==> src/rtl/cdc_hs_arbiter.sv <==
// Round-robin arbiter sharing one clk1->clk2 four-phase level handshake channel
// between NUM_REQ clk1-domain requesters; sits in front of the level synchronizers.
module cdc_hs_arbiter #(
  parameter int unsigned NUM_REQ = 4,
  parameter int unsigned DW      = 8,
  parameter int unsigned TO_W    = 8,
  parameter int unsigned TIMEOUT = 200
) (
  input  logic                       clk1,
  input  logic                       rst_n1,
  input  logic [NUM_REQ-1:0]         req,
  input  logic [NUM_REQ*DW-1:0]      req_data,
  input  logic                       ack_sync,
  output logic                       xfer_req,
  output logic [DW-1:0]              xfer_data,
  output logic [$clog2(NUM_REQ)-1:0] xfer_id,
  output logic [NUM_REQ-1:0]         done,
  output logic                       timeout_err,
  output logic                       busy
);

  localparam int unsigned IW = $clog2(NUM_REQ);
  localparam int unsigned CW = IW + 1;

  typedef enum logic [1:0] {
    ST_IDLE   = 2'd0,
    ST_WAIT_H = 2'd1,
    ST_WAIT_L = 2'd2,
    ST_DONE   = 2'd3
  } state_t;

  state_t              state, state_d;
  logic [TO_W-1:0]     cnt, cnt_d;
  logic                to_flag, to_flag_d;
  logic [IW-1:0]       rr_ptr, rr_d;
  logic                xfer_req_d;
  logic [DW-1:0]       xfer_data_d;
  logic [IW-1:0]       xfer_id_d;
  logic [NUM_REQ-1:0]  done_d;
  logic                timeout_err_d;
  logic                busy_d;

  logic [DW-1:0]       payload [NUM_REQ];
  logic                found;
  logic [IW-1:0]       grant_idx;
  logic [CW-1:0]       cand;

  for (genvar g = 0; g < NUM_REQ; g++) begin : g_unpack
    assign payload[g] = req_data[g*DW +: DW];
  end

  // First set request at or after the rr pointer, wrapping around.
  always_comb begin
    found     = 1'b0;
    grant_idx = '0;
    cand      = '0;
    for (int unsigned i = 0; i < NUM_REQ; i++) begin
      cand = CW'(rr_ptr) + CW'(i);
      if (cand >= CW'(NUM_REQ)) cand = cand - CW'(NUM_REQ);
      if (!found && req[IW'(cand)]) begin
        found     = 1'b1;
        grant_idx = IW'(cand);
      end
    end
  end

  always_ff @(posedge clk1 or negedge rst_n1) begin
    if (!rst_n1) begin
      state       <= ST_IDLE;
      cnt         <= '0;
      to_flag     <= 1'b0;
      rr_ptr      <= '0;
      xfer_req    <= 1'b0;
      xfer_data   <= '0;
      xfer_id     <= '0;
      done        <= '0;
      timeout_err <= 1'b0;
      busy        <= 1'b0;
    end else begin
      state       <= state_d;
      cnt         <= cnt_d;
      to_flag     <= to_flag_d;
      rr_ptr      <= rr_d;
      xfer_req    <= xfer_req_d;
      xfer_data   <= xfer_data_d;
      xfer_id     <= xfer_id_d;
      done        <= done_d;
      timeout_err <= timeout_err_d;
      busy        <= busy_d;
    end
  end

  always_comb begin
    state_d       = state;
    cnt_d         = cnt;
    to_flag_d     = to_flag;
    rr_d          = rr_ptr;
    xfer_req_d    = xfer_req;
    xfer_data_d   = xfer_data;
    xfer_id_d     = xfer_id;
    done_d        = '0;
    timeout_err_d = 1'b0;
    case (state)
      ST_IDLE: begin
        // A still-high ack from the previous transfer blocks new grants.
        if (found && !ack_sync) begin
          xfer_data_d = payload[grant_idx];
          xfer_id_d   = grant_idx;
          xfer_req_d  = 1'b1;
          cnt_d       = '0;
          to_flag_d   = 1'b0;
          state_d     = ST_WAIT_H;
        end
      end
      ST_WAIT_H: begin
        cnt_d = cnt + TO_W'(1);
        if (ack_sync) begin
          xfer_req_d = 1'b0;
          state_d    = ST_WAIT_L;
        end else if (cnt == TO_W'(TIMEOUT - 1)) begin
          xfer_req_d = 1'b0;
          to_flag_d  = 1'b1;
          state_d    = ST_WAIT_L;
        end
      end
      ST_WAIT_L: begin
        if (!ack_sync) begin
          done_d[xfer_id] = 1'b1;
          timeout_err_d   = to_flag;
          state_d         = ST_DONE;
        end
      end
      ST_DONE: begin
        rr_d    = (xfer_id == IW'(NUM_REQ - 1)) ? '0 : xfer_id + IW'(1);
        state_d = ST_IDLE;
      end
      default: state_d = ST_IDLE;
    endcase
    busy_d = (state_d != ST_IDLE);
  end

endmodule

==> config.mk <==
export PLATFORM = ihp-sg13g2
export DESIGN_NAME = cdc_hs_arbiter
export DESIGN_NICKNAME = d
export VERILOG_FILES = /design/src/rtl/cdc_hs_arbiter.sv
export SDC_FILE = /design/constraint.sdc
export NUM_CORES = 1
export LEC_CHECK = 0
export ABC_CLOCK_PERIOD_IN_PS = 3500
export BUFFER_PORTS_ARGS = -buffer_cell sg13g2_buf_2
export CORE_AREA = 18 18 105 108
export CTS_CLUSTER_DIAMETER = 80
export DETAILED_ROUTE_END_ITERATION = 7
export DIE_AREA = 0 0 123 126
export GPL_TIMING_DRIVEN = 0
export SYNTH_ARGS = -nofsm -noshare
export SYNTH_HDL_FRONTEND = slang
export SYNTH_SLANG_ARGS = --single-unit
==> constraint.sdc <==
create_clock -name clk1 -period 3.5 [get_ports clk1]
set_input_delay 0.175 -clock clk1 [delete_from_list [all_inputs] [get_ports clk1]]
set_output_delay 0.175 -clock clk1 [all_outputs]
set_load 0.01 [all_outputs]
==> results of run 1 <==
==> sequential cells by signal, indices dropped and copies added, names as in the netlist <==
signal / count
xfer_req: 1
cnt: 8
timeout_err: 1
xfer_data: 8
xfer_id: 2
done: 4
busy: 1
rr_ptr: 2
to_flag: 1
state: 2
==> synthesized netlist by cell type (all sizes together), types with 2 or more instances <==
cell type	count
dfrbpq	30
inv	22
nor2	21
o21ai	18
a21oi	16
nand2b	13
mux2	11
a221oi	10
buf	8
nand2	8
nor2b	6
nor4	4
a21o	2
and2	2
and3	2
nand3	2
==> layout by cell type, fill, tap and decap left out, drive strengths merged <==
master / instances
a221oi: 10
and4: 1
inv: 24
mux2: 11
nor4: 4
nor2: 21
xor2: 1
buf: 82
a21o: 2
a21oi: 16
a22oi: 1
nand3b: 1
or2: 1
nand2b: 13
o21ai: 18
nor2b: 6
and2: 2
nand2: 8
and3: 2
dfrbpq: 30
nand3: 2
nand4: 1
==> logic make-up (layout without fill, tap and decap cells) <==
family                    after synthesis  count (layout)  synth area share
AOI/OAI and AO/OA                      47              47             0.166
xor gates and xnor gates                1               1           0.00492
buffers and inverters                  30             106            0.0756
DFF                                    30              30             0.498
muxes                                  11              11            0.0713
and+or+nand+nor                        62              62             0.184
==> stage by stage <==
step / hold slack [ns] / worst slack (ns) / cell area (µm²) / std cells
after floorplan: 0.235 / 2.38 / 2950 / 181
after detailed placement: 0.282 / 2.03 / 3520 / 246
after CTS: 0.124 / 2.05 / 3660 / 257
final: 0.133 / 2.08 / 3660 / 257
after global placement: 0.280 / 2.26 / 3450 / 236
after global routing: 0.113 / 1.97 / 3660 / 257
==> cell type report <==
| type | count | area [µm²] |
|---|---|---|
| Buffer | 8 | 103 |
| Multi-Input combinational cell | 121 | 1260 |
| Timing Repair Buffer | 65 | 572 |
| Clock inverter | 2 | 10.9 |
| Clock buffer | 9 | 131 |
| Inverter | 22 | 120 |
| Sequential cell | 30 | 1470 |
| Fill cell | 461 | 3850 |
==> metal layers <==
metal / part of all wire / GRT usage
Metal5: 0.00096 / 0
Metal4: 0.014 / 0
Metal3: 0.43 / 0.0877
Metal2: 0.55 / 0.161
==> final timing paths <==
check                                     to  cells past startpoint         start  slack [ns]
worst max register to register  xfer_data[6]                      7     rr_ptr[1]        2.08
max in group asynchronous            done[1]                      3        rst_n1        2.81
worst min-delay path            xfer_data[1]                      3  req_data[17]        0.13
worst min register to register   timeout_err                      1       to_flag        0.29
worst max-delay path            xfer_data[6]                      7     rr_ptr[1]        2.08
min in group asynchronous             cnt[7]                      2        rst_n1        0.37
==> critical path, cell delays in order, from the launching register on <==
cell             delay, ns
sg13g2_dfrbpq_1       0.21
sg13g2_mux2_1         0.17
sg13g2_a221oi_1       0.14
sg13g2_buf_4          0.17
sg13g2_buf_8          0.09
sg13g2_buf_1          0.16
sg13g2_mux2_1         0.20
sg13g2_a221oi_1       0.15
==> where the power goes <==
part / internal (W) / total (W) / switching (W)
combinational: 0.000192 / 0.000385 / 0.000194
sequential: 0.000610 / 0.000660 / 0.0000501
clock: 0.0000955 / 0.000179 / 0.0000829
==> results.md, run 1 <==
* Outcome: finished, final reports clean
* Pins over their fanout limit at 0
* Detail-routed net length per standard cell at 24.3 µm
* Fin crit share at 0.406
* Cell row count at 23
* WL Metal3 at 2700 µm
* Clock Latency Late Sink at approximately 0.22 ns
* Number of instances in the synthesized netlist at approximately 180
* Min Clock Period, post-route at ~1.4 ns
* Std-Cell Core Area at approximately 0.0075 mm²
* Maximum achievable frequency at a little over 700 MHz
* Number of remaining DRC errors at 0
* Overall die area at roughly 0.015 mm²
* Setup TNS after final layout at 0 ns
* Via/cell ratio at 5.73
* Tot GR Track Use at 0.0596
* Synth-to-layout area growth at 24.2%
* Total length of routed Metal4 wires at between 80 and 90 µm
* Synthesized flop and latch total at 30
* Drt first pass iters at 4
* Post-Syn Area per Cell at ~16 µm²
* Number of setup buffers added after CTS at 0
* Total leakage power at ~260 nW
* Utilization of the core after routing at 0.488
* Number of violations of the max-capacitance limit at 0
* Resize count post-CTS at 0
* Total half-perimeter wirelength after legalization and detailed placement at approximately 4800 µm
* Pin count of the biggest net entering global routing at 9
* PwrDens at around 330 mW/mm²
* Area of the mapped netlist at roughly 0.0030 mm²
* Primary flip-flop cell chosen by synthesis mapping: sg13g2_dfrbpq_1
* Diodes inserted at 0
* Number of vias in the routed layout at 1,473
* Synthesized netlist net count at 220
* Min-Delay Path Class: in2reg
* Critical Path Start Type: register
* Detail Route Antenna Nets at 0
* Worst-case clock skew at about 0.0060 ns
* Proportion of netlist area held by the largest area contributor at 0.498
* Fraction of final layout cells sized beyond drive strength 1 at 0.304
* Cell chosen for the clock root: sg13g2_buf_4
* CTS tree: done
* Number of buffers added to fix hold violations after cts at 0
* Total number of clock tree sinks at 30
* Tap cells at 0
* Number of antenna violations at the first check in global routing at 0
* Cts bufs inserted at 9
* Hold Fails Final Rpt at 0
* Clock input transition at the sequential cells of the worst setup and hold paths at around 0.040 ns
* Data required time at the worst endpoint at about 3.6 ns
* Number of warnings issued by yosys at 1
* RSZ-0062 raised after global routing: no
* Overflow left after global routing at 0
* Final setup violation count at 0
* Die span in y at 126 µm
* Arrival time at the worst endpoint at ~1.5 ns
* Vias in the first global route at about 1,500
* First-pass GRT wire length at between 10,000 and 15,000 µm
* Post-layout nets at ~300
* Highest ir drop seen on vdd at roughly 2800 µV
* Top Ports at 56
* Buffers added on ports at 55
* Initial core utilization at 0.393
* Detailed-route wire length at 6240 µm
* Max Slew Vio Count at 0
* Clk buf depth at 2
* Library cell occupying the most area in the post-synthesis netlist: sg13g2_dfrbpq_1
* Wl on Metal2 at about 3500 µm
* Kind of critical path: reg2reg
* H-tree levels at 3
* Endpoint kind of the worst setup timing path: register
* Routability congestion estimate from global placement at 0.522
* Count of unique library cells instantiated by Yosys at 28
* Crit Path Max Fanout at 8
* Starting DRT DRC Count at 111
* Register area share after synthesis at 0.498
* Chip width at approximately 120 µm
* Largest cells by area after synthesis: sg13g2_dfrbpq_1 (50%), sg13g2_o21ai_1 (5.5%), sg13g2_a21oi_1 (4.9%)
* Pin slew with the least headroom to its limit at 0.313 ns
* Sum of internal, switching and leakage power at 0.00122 W
* Headroom to the max-slew limit at 0.875
Power figures use the tool's default switching activity.
==> run 2, diff against run 1 <==
--- a/config.mk
+++ b/config.mk
@@ -5,13 +5,14 @@
 export SDC_FILE = /design/constraint.sdc
 export NUM_CORES = 1
 export LEC_CHECK = 0
-export ABC_CLOCK_PERIOD_IN_PS = 3500
+export ABC_CLOCK_PERIOD_IN_PS = 1200
 export BUFFER_PORTS_ARGS = -buffer_cell sg13g2_buf_2
 export CORE_AREA = 18 18 105 108
 export CTS_CLUSTER_DIAMETER = 80
 export DETAILED_ROUTE_END_ITERATION = 7
 export DIE_AREA = 0 0 123 126
 export GPL_TIMING_DRIVEN = 0
+export PLACE_DENSITY = 0.67
 export SYNTH_ARGS = -nofsm -noshare
 export SYNTH_HDL_FRONTEND = slang
 export SYNTH_SLANG_ARGS = --single-unit
==> constraint.sdc (replaced) <==
create_clock -name clk1 -period 1.2 [get_ports clk1]
set_input_delay 0.06 -clock clk1 [delete_from_list [all_inputs] [get_ports clk1]]
set_output_delay 0.06 -clock clk1 [all_outputs]
set_load 0.01 [all_outputs]
==> run 2 against run 1 <==
Cell area rose by 2.8%. Clock power rose to 2.8 times the previous value. Sequential power rose to 2.9 times the previous value. Power rose to 3.0 times the previous value. Core utilization rose by 1.4 points. Non-clock buffer count rose by 5. First-iteration DRC count fell by 32%. Hold slack got worse by 0.11 ns. Combinational power rose to 3.2 times the previous value.
==> results.md, run 2 (synthesis results as in run 1) <==
* Outcome: finished, final reports clean
* RR Startpoint: rr_ptr[1]
* Initial core utilization at 0.393 (unchanged)
* Detailed-route wire length at 6350 µm (+1.8%)
* First-pass GRT wire length at 9760 µm (-2.4%)
* Clk buf depth at 2 (unchanged)
* Cell row count at 23 (unchanged)
* Hold path startpoint: req_data[22]
* Total leakage power at 254 nW (-1.4%)
* Non-Filler Instances at 262 (+1.9%)
* Via/cell ratio at 5.74 (about the same)
* Worst Hold End: xfer_data[6]
* Headroom to the max-slew limit at 0.877 (+0.00137)
* Maximum achievable frequency at 841 MHz (+19%)
* WL Metal3 at 2630 µm (-2.6%)
* Min-Delay Path Class: in2reg
* Starting DRT DRC Count at 76 (-32%)
* Hold-critical path depth at 3 (unchanged)
* Post-layout nets at 301 (+1.7%)
* Kind of critical path: reg2reg
* Clock Latency Late Sink at 0.22 ns (about the same)
* Wl on Metal2 at 3560 µm (+3.1%)
* Buffers added on ports at 55 (unchanged)
* Chip width at 123 µm (unchanged)
* RSZ-0062 raised after global routing: yes
* CTS tree: done
* Total length of routed Metal4 wires at 165 µm (+88%)
* Diodes inserted at 0 (unchanged)
* Worst Hold Slack at 0.0193 ns (-0.113 ns)
* Total number of clock tree sinks at 30 (unchanged)
* Tot GR Track Use at 0.0575 (-0.00209)
* Most frequent cells in the layout: sg13g2_buf_2 (61), sg13g2_dfrbpq_1 (29), sg13g2_inv_1 (24)
* Pin slew with the least headroom to its limit at 0.310 ns (-0.00344 ns)
* Synth-to-layout area growth at 27.7%
* Min Clock Period, post-route at 1.19 ns (-0.231 ns)
* Fraction of final layout cells sized beyond drive strength 1 at 0.328 (+0.0247)
* Number of violations of the max-capacitance limit at 0 (unchanged)
* Reg2reg setup slack at 0.01 ns (-2.07 ns)
* Number of vias in the routed layout at 1,503 (+2.0%)
* Worst-case clock skew at 0.00451 ns (-0.00153 ns)
* Crit Path Max Fanout at 5 (-3)
* Overall die area at 0.0155 mm² (unchanged)
* Critical path, cell by cell: mux2_1 -> a221oi_1 -> buf_4 -> buf_8 -> mux2_2 -> a221oi_1
* Drt first pass iters at 4 (unchanged)
* Highest ir drop seen on vdd at 4530 µV (+65%)
* Std-Cell Core Area at 0.00751 mm² (unchanged)
* Top Registers: cnt (8), xfer_data (8), done (4)
* Number of antenna violations at the first check in global routing at 0 (unchanged)
* Utilization of the core after routing at 0.501 (+0.0138)
* Placed Cells at 247 (+0.41%)
* Fin crit share at 0.991 (+0.585)
* Vias in the first global route at 1,533 (-0.97%)
* Tap cells at 0 (unchanged)
* Max Slew Vio Count at 0 (unchanged)
* Critical Path Start Type: register
* H-tree levels at 3 (unchanged)
* Routability congestion estimate from global placement at 0.541 (+3.6%)
* Endpoint kind of the worst setup timing path: register
* PwrDens at 972 mW/mm² (+190%)
* Capturing point of the worst reg2reg path: xfer_data[2]
* Top Ports at 56 (unchanged)
* Worst setup timing slack at the placement stage at -0.242 ns (-2.27 ns)
* Data required time at the worst endpoint at 1.28 ns (-2.30 ns)
* Total half-perimeter wirelength after legalization and detailed placement at 4770 µm (-0.97%)
* Clock input transition at the sequential cells of the worst setup and hold paths at 0.04 ns (about the same)
* Die span in y at 126 µm (unchanged)
* Setup slack after layout at 0.0112 ns (-2.07 ns)
* Number of remaining DRC errors at 0 (unchanged)
* Detail Route Antenna Nets at 0 (unchanged)
* Cell mode on critical path: sg13g2_a221oi_1
* Detail-routed net length per standard cell at 24.2 µm (-0.18%)
* Pin count of the biggest net entering global routing at 9 (unchanged)
* Pins over their fanout limit at 0 (unchanged)
* Cell chosen for the clock root: sg13g2_buf_4
* Number of inserted filler cells in the final layout at 452 (-2.0%)
* Overflow left after global routing at 0 (unchanged)
* Final setup violation count at 0 (unchanged)
* Maximum single-stage delay on the critical path at 0.20 ns (about the same)
* Cts bufs inserted at 9 (unchanged)
* Number of buffers added to fix hold violations after cts at 0 (unchanged)
* Slowest CP cell: sg13g2_dfrbpq_2
* Hold Fails Final Rpt at 0 (unchanged)
* Arrival time at the worst endpoint at 1.27 ns (-0.23 ns)
* Worst Reg-to-Reg Cells at 6 (-1)
* Most frequent standard cell in the layout excluding fill and tap cells: sg13g2_buf_2
==> run 2: worst max path at each step <==
stage / from / slack (ns) / depth (start not counted) / endpoint
floorplan: rr_ptr[1] / 0.08 / 6 / xfer_data[5]
global placement: rr_ptr[1] / -0.02 / 6 / xfer_data[7]
detailed placement: rr_ptr[1] / -0.24 / 7 / xfer_data[5]
CTS: rr_ptr[1] / -0.04 / 7 / xfer_data[7]
global route: rr_ptr[1] / -0.04 / 6 / xfer_data[1]
finish: rr_ptr[1] / 0.01 / 6 / xfer_data[2]
==> run 2: final cells by class <==
| class | instances | area, µm² | share of cell area |
|---|---|---|---|
| Sequential cell | 30 | 1470 | 0.391 |
| Multi-Input combinational cell | 121 | 1270 | 0.337 |
| Timing Repair Buffer | 70 | 662 | 0.176 |
| Clock buffer | 9 | 131 | 0.0347 |
| Inverter | 22 | 120 | 0.0318 |
| Buffer | 8 | 103 | 0.0275 |
| Clock inverter | 2 | 10.9 | 0.00289 |
==> run 2: routing by layer <==
metal   up-vias  global-route usage  share of wire
Metal4        0                   0          0.026
Metal3       31              0.0841           0.41
Metal1      805                   -              -
Metal5        -                   0              0
Metal2      667               0.156           0.56
==> run 2: power breakdown <==
part           switching [W]  internal [W]  total, W
clock network       0.000229      0.000278  0.000507
registers           0.000150       0.00178   0.00193
logic               0.000584      0.000640   0.00122
total               0.000962       0.00270   0.00366
==> run 2: repair_timing <==
action / CTS / global route
pin swaps: 9 / 3
setup endpoints to repair: 7 / 16
resized for setup: 12 / 3
setup buffers: 3 / 2
endpoints found under the hold margin: 0 / 0
==> run 2: through the flow <==
| stage | setup TNS [ns] | total power [W] | instance area (µm²) |
|---|---|---|---|
| 2_1_floorplan | 0 | 0.00264 | 2950 |
| 3_3_place_gp | -0.0556 | 0.00301 | 3450 |
| 3_5_place_dp | -1.20 | 0.00307 | 3530 |
| 4_1_cts | -0.143 | 0.00372 | 3780 |
| 5_1_grt | -0.193 | 0.00387 | 3770 |
| 6_report | 0 | 0.00366 | 3770 |
==> run 2: critical path, delay by kind of cell, from the launching register on <==
family / cells / cell delay (ns)
flip-flops: 1 / 0.20
buffers and inverters: 2 / 0.23
AO/OA/AOI/OAI: 2 / 0.27
multiplexers: 2 / 0.33
==> run 3, diff against run 2 <==
--- a/config.mk
+++ b/config.mk
@@ -7,12 +7,12 @@
 export LEC_CHECK = 0
 export ABC_CLOCK_PERIOD_IN_PS = 1200
 export BUFFER_PORTS_ARGS = -buffer_cell sg13g2_buf_2
-export CORE_AREA = 18 18 105 108
+export CORE_AREA = 18 18 99 102
 export CTS_CLUSTER_DIAMETER = 80
 export DETAILED_ROUTE_END_ITERATION = 7
-export DIE_AREA = 0 0 123 126
+export DIE_AREA = 0 0 117 120
 export GPL_TIMING_DRIVEN = 0
-export PLACE_DENSITY = 0.67
+export PLACE_DENSITY = 0.75
 export SYNTH_ARGS = -nofsm -noshare
 export SYNTH_HDL_FRONTEND = slang
 export SYNTH_SLANG_ARGS = --single-unit
==> run 3 against run 2 <==
The run now ends with negative setup slack unresolved. Fmax is 3.6% lower. Combinational power is 5% higher. Critical path depth stayed put. Worst setup slack worse by 0.045 ns. Clock power is 1% higher. Die area is 9.4% lower. First-iteration DRC count is 13% lower. Clock skew is 0.0017 ns higher. Cell area is 1.0% higher. Global-route usage is 0.65 points higher. Clock-buffer cell count stayed put. Non-clock buffer count stayed put. Highest routed layer unchanged.
==> results.md, run 3 (synthesis results as in run 1) <==
* Number of inserted filler cells in the final layout at 342 (-24%)
* Top Ports at 56 (unchanged)
* Number of buffers added to fix hold violations after cts at 0 (unchanged)
* Worst Hold End: xfer_data[7]
* PwrDens at 978 mW/mm² (+0.58%)
* Max layer used: Metal4
* Std-Cell Core Area at 0.00640 mm² (-15%)
* Min Clock Period, post-route at 1.23 ns (+0.0447 ns)
* Starting DRT DRC Count at 66 (-13%)
* Synth-to-layout area growth at 29.0%
* Vias in the first global route at 1,544 (+0.72%)
* Endpoint kind of the worst setup timing path: register
* Hold-critical path depth at 3 (unchanged)
* Number of violations of the max-capacitance limit at 0 (unchanged)
* Number of remaining DRC errors at 0 (unchanged)
* Detail-routed net length per standard cell at 23.4 µm (-3.6%)
* Tap cells at 0 (unchanged)
* Non-Filler Instances at 262 (unchanged)
* Detail Route Antenna Nets at 0 (unchanged)
* Area of placed instances at 0.00353 mm² (unchanged)
* Routability congestion estimate from global placement at 0.545 (+0.78%)
* Highest ir drop seen on vdd at 8030 µV (+77%)
* Cts bufs inserted at 9 (unchanged)
* RR Startpoint: rr_ptr[1]
* Utilization of the core after routing at 0.594 (+0.0929)
* Outcome: complete, but fails checks
* Initial core utilization at 0.461 (+0.0681)
* First-pass GRT wire length at 9820 µm (+0.58%)
* Hold Fails Final Rpt at 0 (unchanged)
* CTS tree: done
* Most frequent cells in the layout: sg13g2_buf_2 (60), sg13g2_dfrbpq_1 (28), sg13g2_inv_1 (23)
* Sum of internal, switching and leakage power at 0.00372 W (+1.6%)
* Most frequent standard cell in the layout excluding fill and tap cells: sg13g2_buf_2
* Diodes inserted at 0 (unchanged)
* H-tree levels at 3 (unchanged)
* Capturing point of the worst reg2reg path: xfer_data[2]
* Pin slew with the least headroom to its limit at 0.293 ns (-0.0169 ns)
* Headroom to the max-slew limit at 0.883 (+0.00673)
* Wl on Metal2 at 3530 µm (-0.98%)
* Clock Latency Late Sink at 0.22 ns (about the same)
* Worst Reg-to-Reg Cells at 6 (unchanged)
* Clock input transition at the sequential cells of the worst setup and hold paths at 0.04 ns (about the same)
* Fin crit share at 1.03 (+0.0373)
* Multi-input combinational cell area at 0.00128 mm² (+0.72%)
* Tot GR Track Use at 0.0640 (+0.00645)
* Via/cell ratio at 5.53 (-3.7%)
* Crit Path Max Fanout at 4 (-1)
* Pin count of the biggest net entering global routing at 9 (unchanged)
* Total leakage power at 187 nW (-27%)
* Final setup violation count at 6 (+6)
* Drt first pass iters at 4 (unchanged)
* Die span in y at 120 µm (-4.8%)
* Failing checks: negative setup slack
* Cell chosen for the clock root: sg13g2_buf_4
* Clk buf depth at 2 (unchanged)
* Post-layout nets at 301 (unchanged)
* Number of vias in the routed layout at 1,448 (-3.7%)
* WL Metal3 at 2550 µm (-3.1%)
* Worst-case clock skew at 0.00617 ns (+0.00166 ns)
* Arrival time at the worst endpoint at 1.31 ns (+0.04 ns)
* Max Slew Vio Count at 0 (unchanged)
* Reg2reg setup slack at -0.03 ns (-0.04 ns)
* Top Registers: cnt (8), xfer_data (8), done (4)
* Chip width at 117 µm (-4.9%)
* Buffers added on ports at 55 (unchanged)
* Fraction of final layout cells sized beyond drive strength 1 at 0.347 (+0.0191)
* Reg area at 0.00147 mm² (+0.12%)
* Total number of clock tree sinks at 30 (unchanged)
* Min-Delay Path Class: in2reg
* Area of all placed cells without fillers at 0.00380 mm² (+1.0%)
* Total half-perimeter wirelength after legalization and detailed placement at 4670 µm (-2.0%)
* Overall die area at 0.0140 mm² (-9.4%)
* Pins over their fanout limit at 0 (unchanged)
* Data required time at the worst endpoint at 1.28 ns (about the same)
* Overflow left after global routing at 0 (unchanged)
* Critical Path Start Type: register
* Number of antenna violations at the first check in global routing at 0 (unchanged)
* RSZ-0062 raised after global routing: yes
* Maximum achievable frequency at 811 MHz (-3.6%)
* Cell row count at 21 (-8.7%)
* Placed Cells at 247 (unchanged)
* Total length of routed Metal4 wires at 56 µm (-66%)
* Hold path startpoint: req_data[23]
* Detailed-route wire length at 6130 µm (-3.6%)
* Setup slack after layout at -0.0336 ns (-0.0447 ns)
* Kind of critical path: reg2reg
run 3: how the worst max path moves through the flow:
stage                     startpoint  slack, ns            to
final                      rr_ptr[1]      -0.03  xfer_data[2]
after CTS                  rr_ptr[1]      -0.04  xfer_data[6]
after floorplan            rr_ptr[1]       0.08  xfer_data[5]
after global routing       rr_ptr[1]      -0.12  xfer_data[6]
after global placement     rr_ptr[1]      -0.02  xfer_data[7]
after detailed placement   rr_ptr[1]      -0.23  xfer_data[6]
run 3: final cells by class:
type	count	share of cell area
Sequential cell	30	0.387
Timing Repair Buffer	70	0.181
Inverter	22	0.0320
Clock inverter	2	0.00286
Multi-Input combinational cell	121	0.336
Clock buffer	9	0.0343
Buffer	8	0.0272
run 3: critical path: stages (launching register included):
cell and delay, ns:
sg13g2_dfrbpq_2 0.19, sg13g2_mux2_1 0.16, sg13g2_a221oi_1 0.16, sg13g2_buf_4 0.16, sg13g2_buf_4 0.11, sg13g2_mux2_2 0.18, sg13g2_a221oi_1 0.15
run 3: power by group:
group	switching [W]	total [W]	internal (W)
sequential	0.000145	0.00193	0.00178
combinational	0.000602	0.00128	0.000677
clock	0.000233	0.000512	0.000278
run 3: metrics by stage:
step	TNS [ns]	worst slack [ns]	hold slack, ns
floorplan	0	0.0762	0.120
global placement	-0.0360	-0.0174	0.240
detailed placement	-1.12	-0.228	0.242
CTS	-0.197	-0.0373	0.00780
global route	-0.700	-0.118	0.000229
finish	-0.143	-0.0336	0.0169
run 3: timing repair:
| item | CTS | global route |
|---|---|---|
| resized for setup | 11 | 9 |
| setup endpoints to repair | 8 | 16 |
| pin swaps | 4 | 2 |
| endpoints found under the hold margin | 0 | 0 |
| setup buffers | 3 | 1 |
run 3: layer usage:
| layer | global-route usage | vias to the layer above |
|---|---|---|
| Metal1 | - | 807 |
| Metal4 | 0 | 0 |
| Metal5 | 0 | - |
| Metal3 | 0.0936 | 11 |
| Metal2 | 0.174 | 630 |
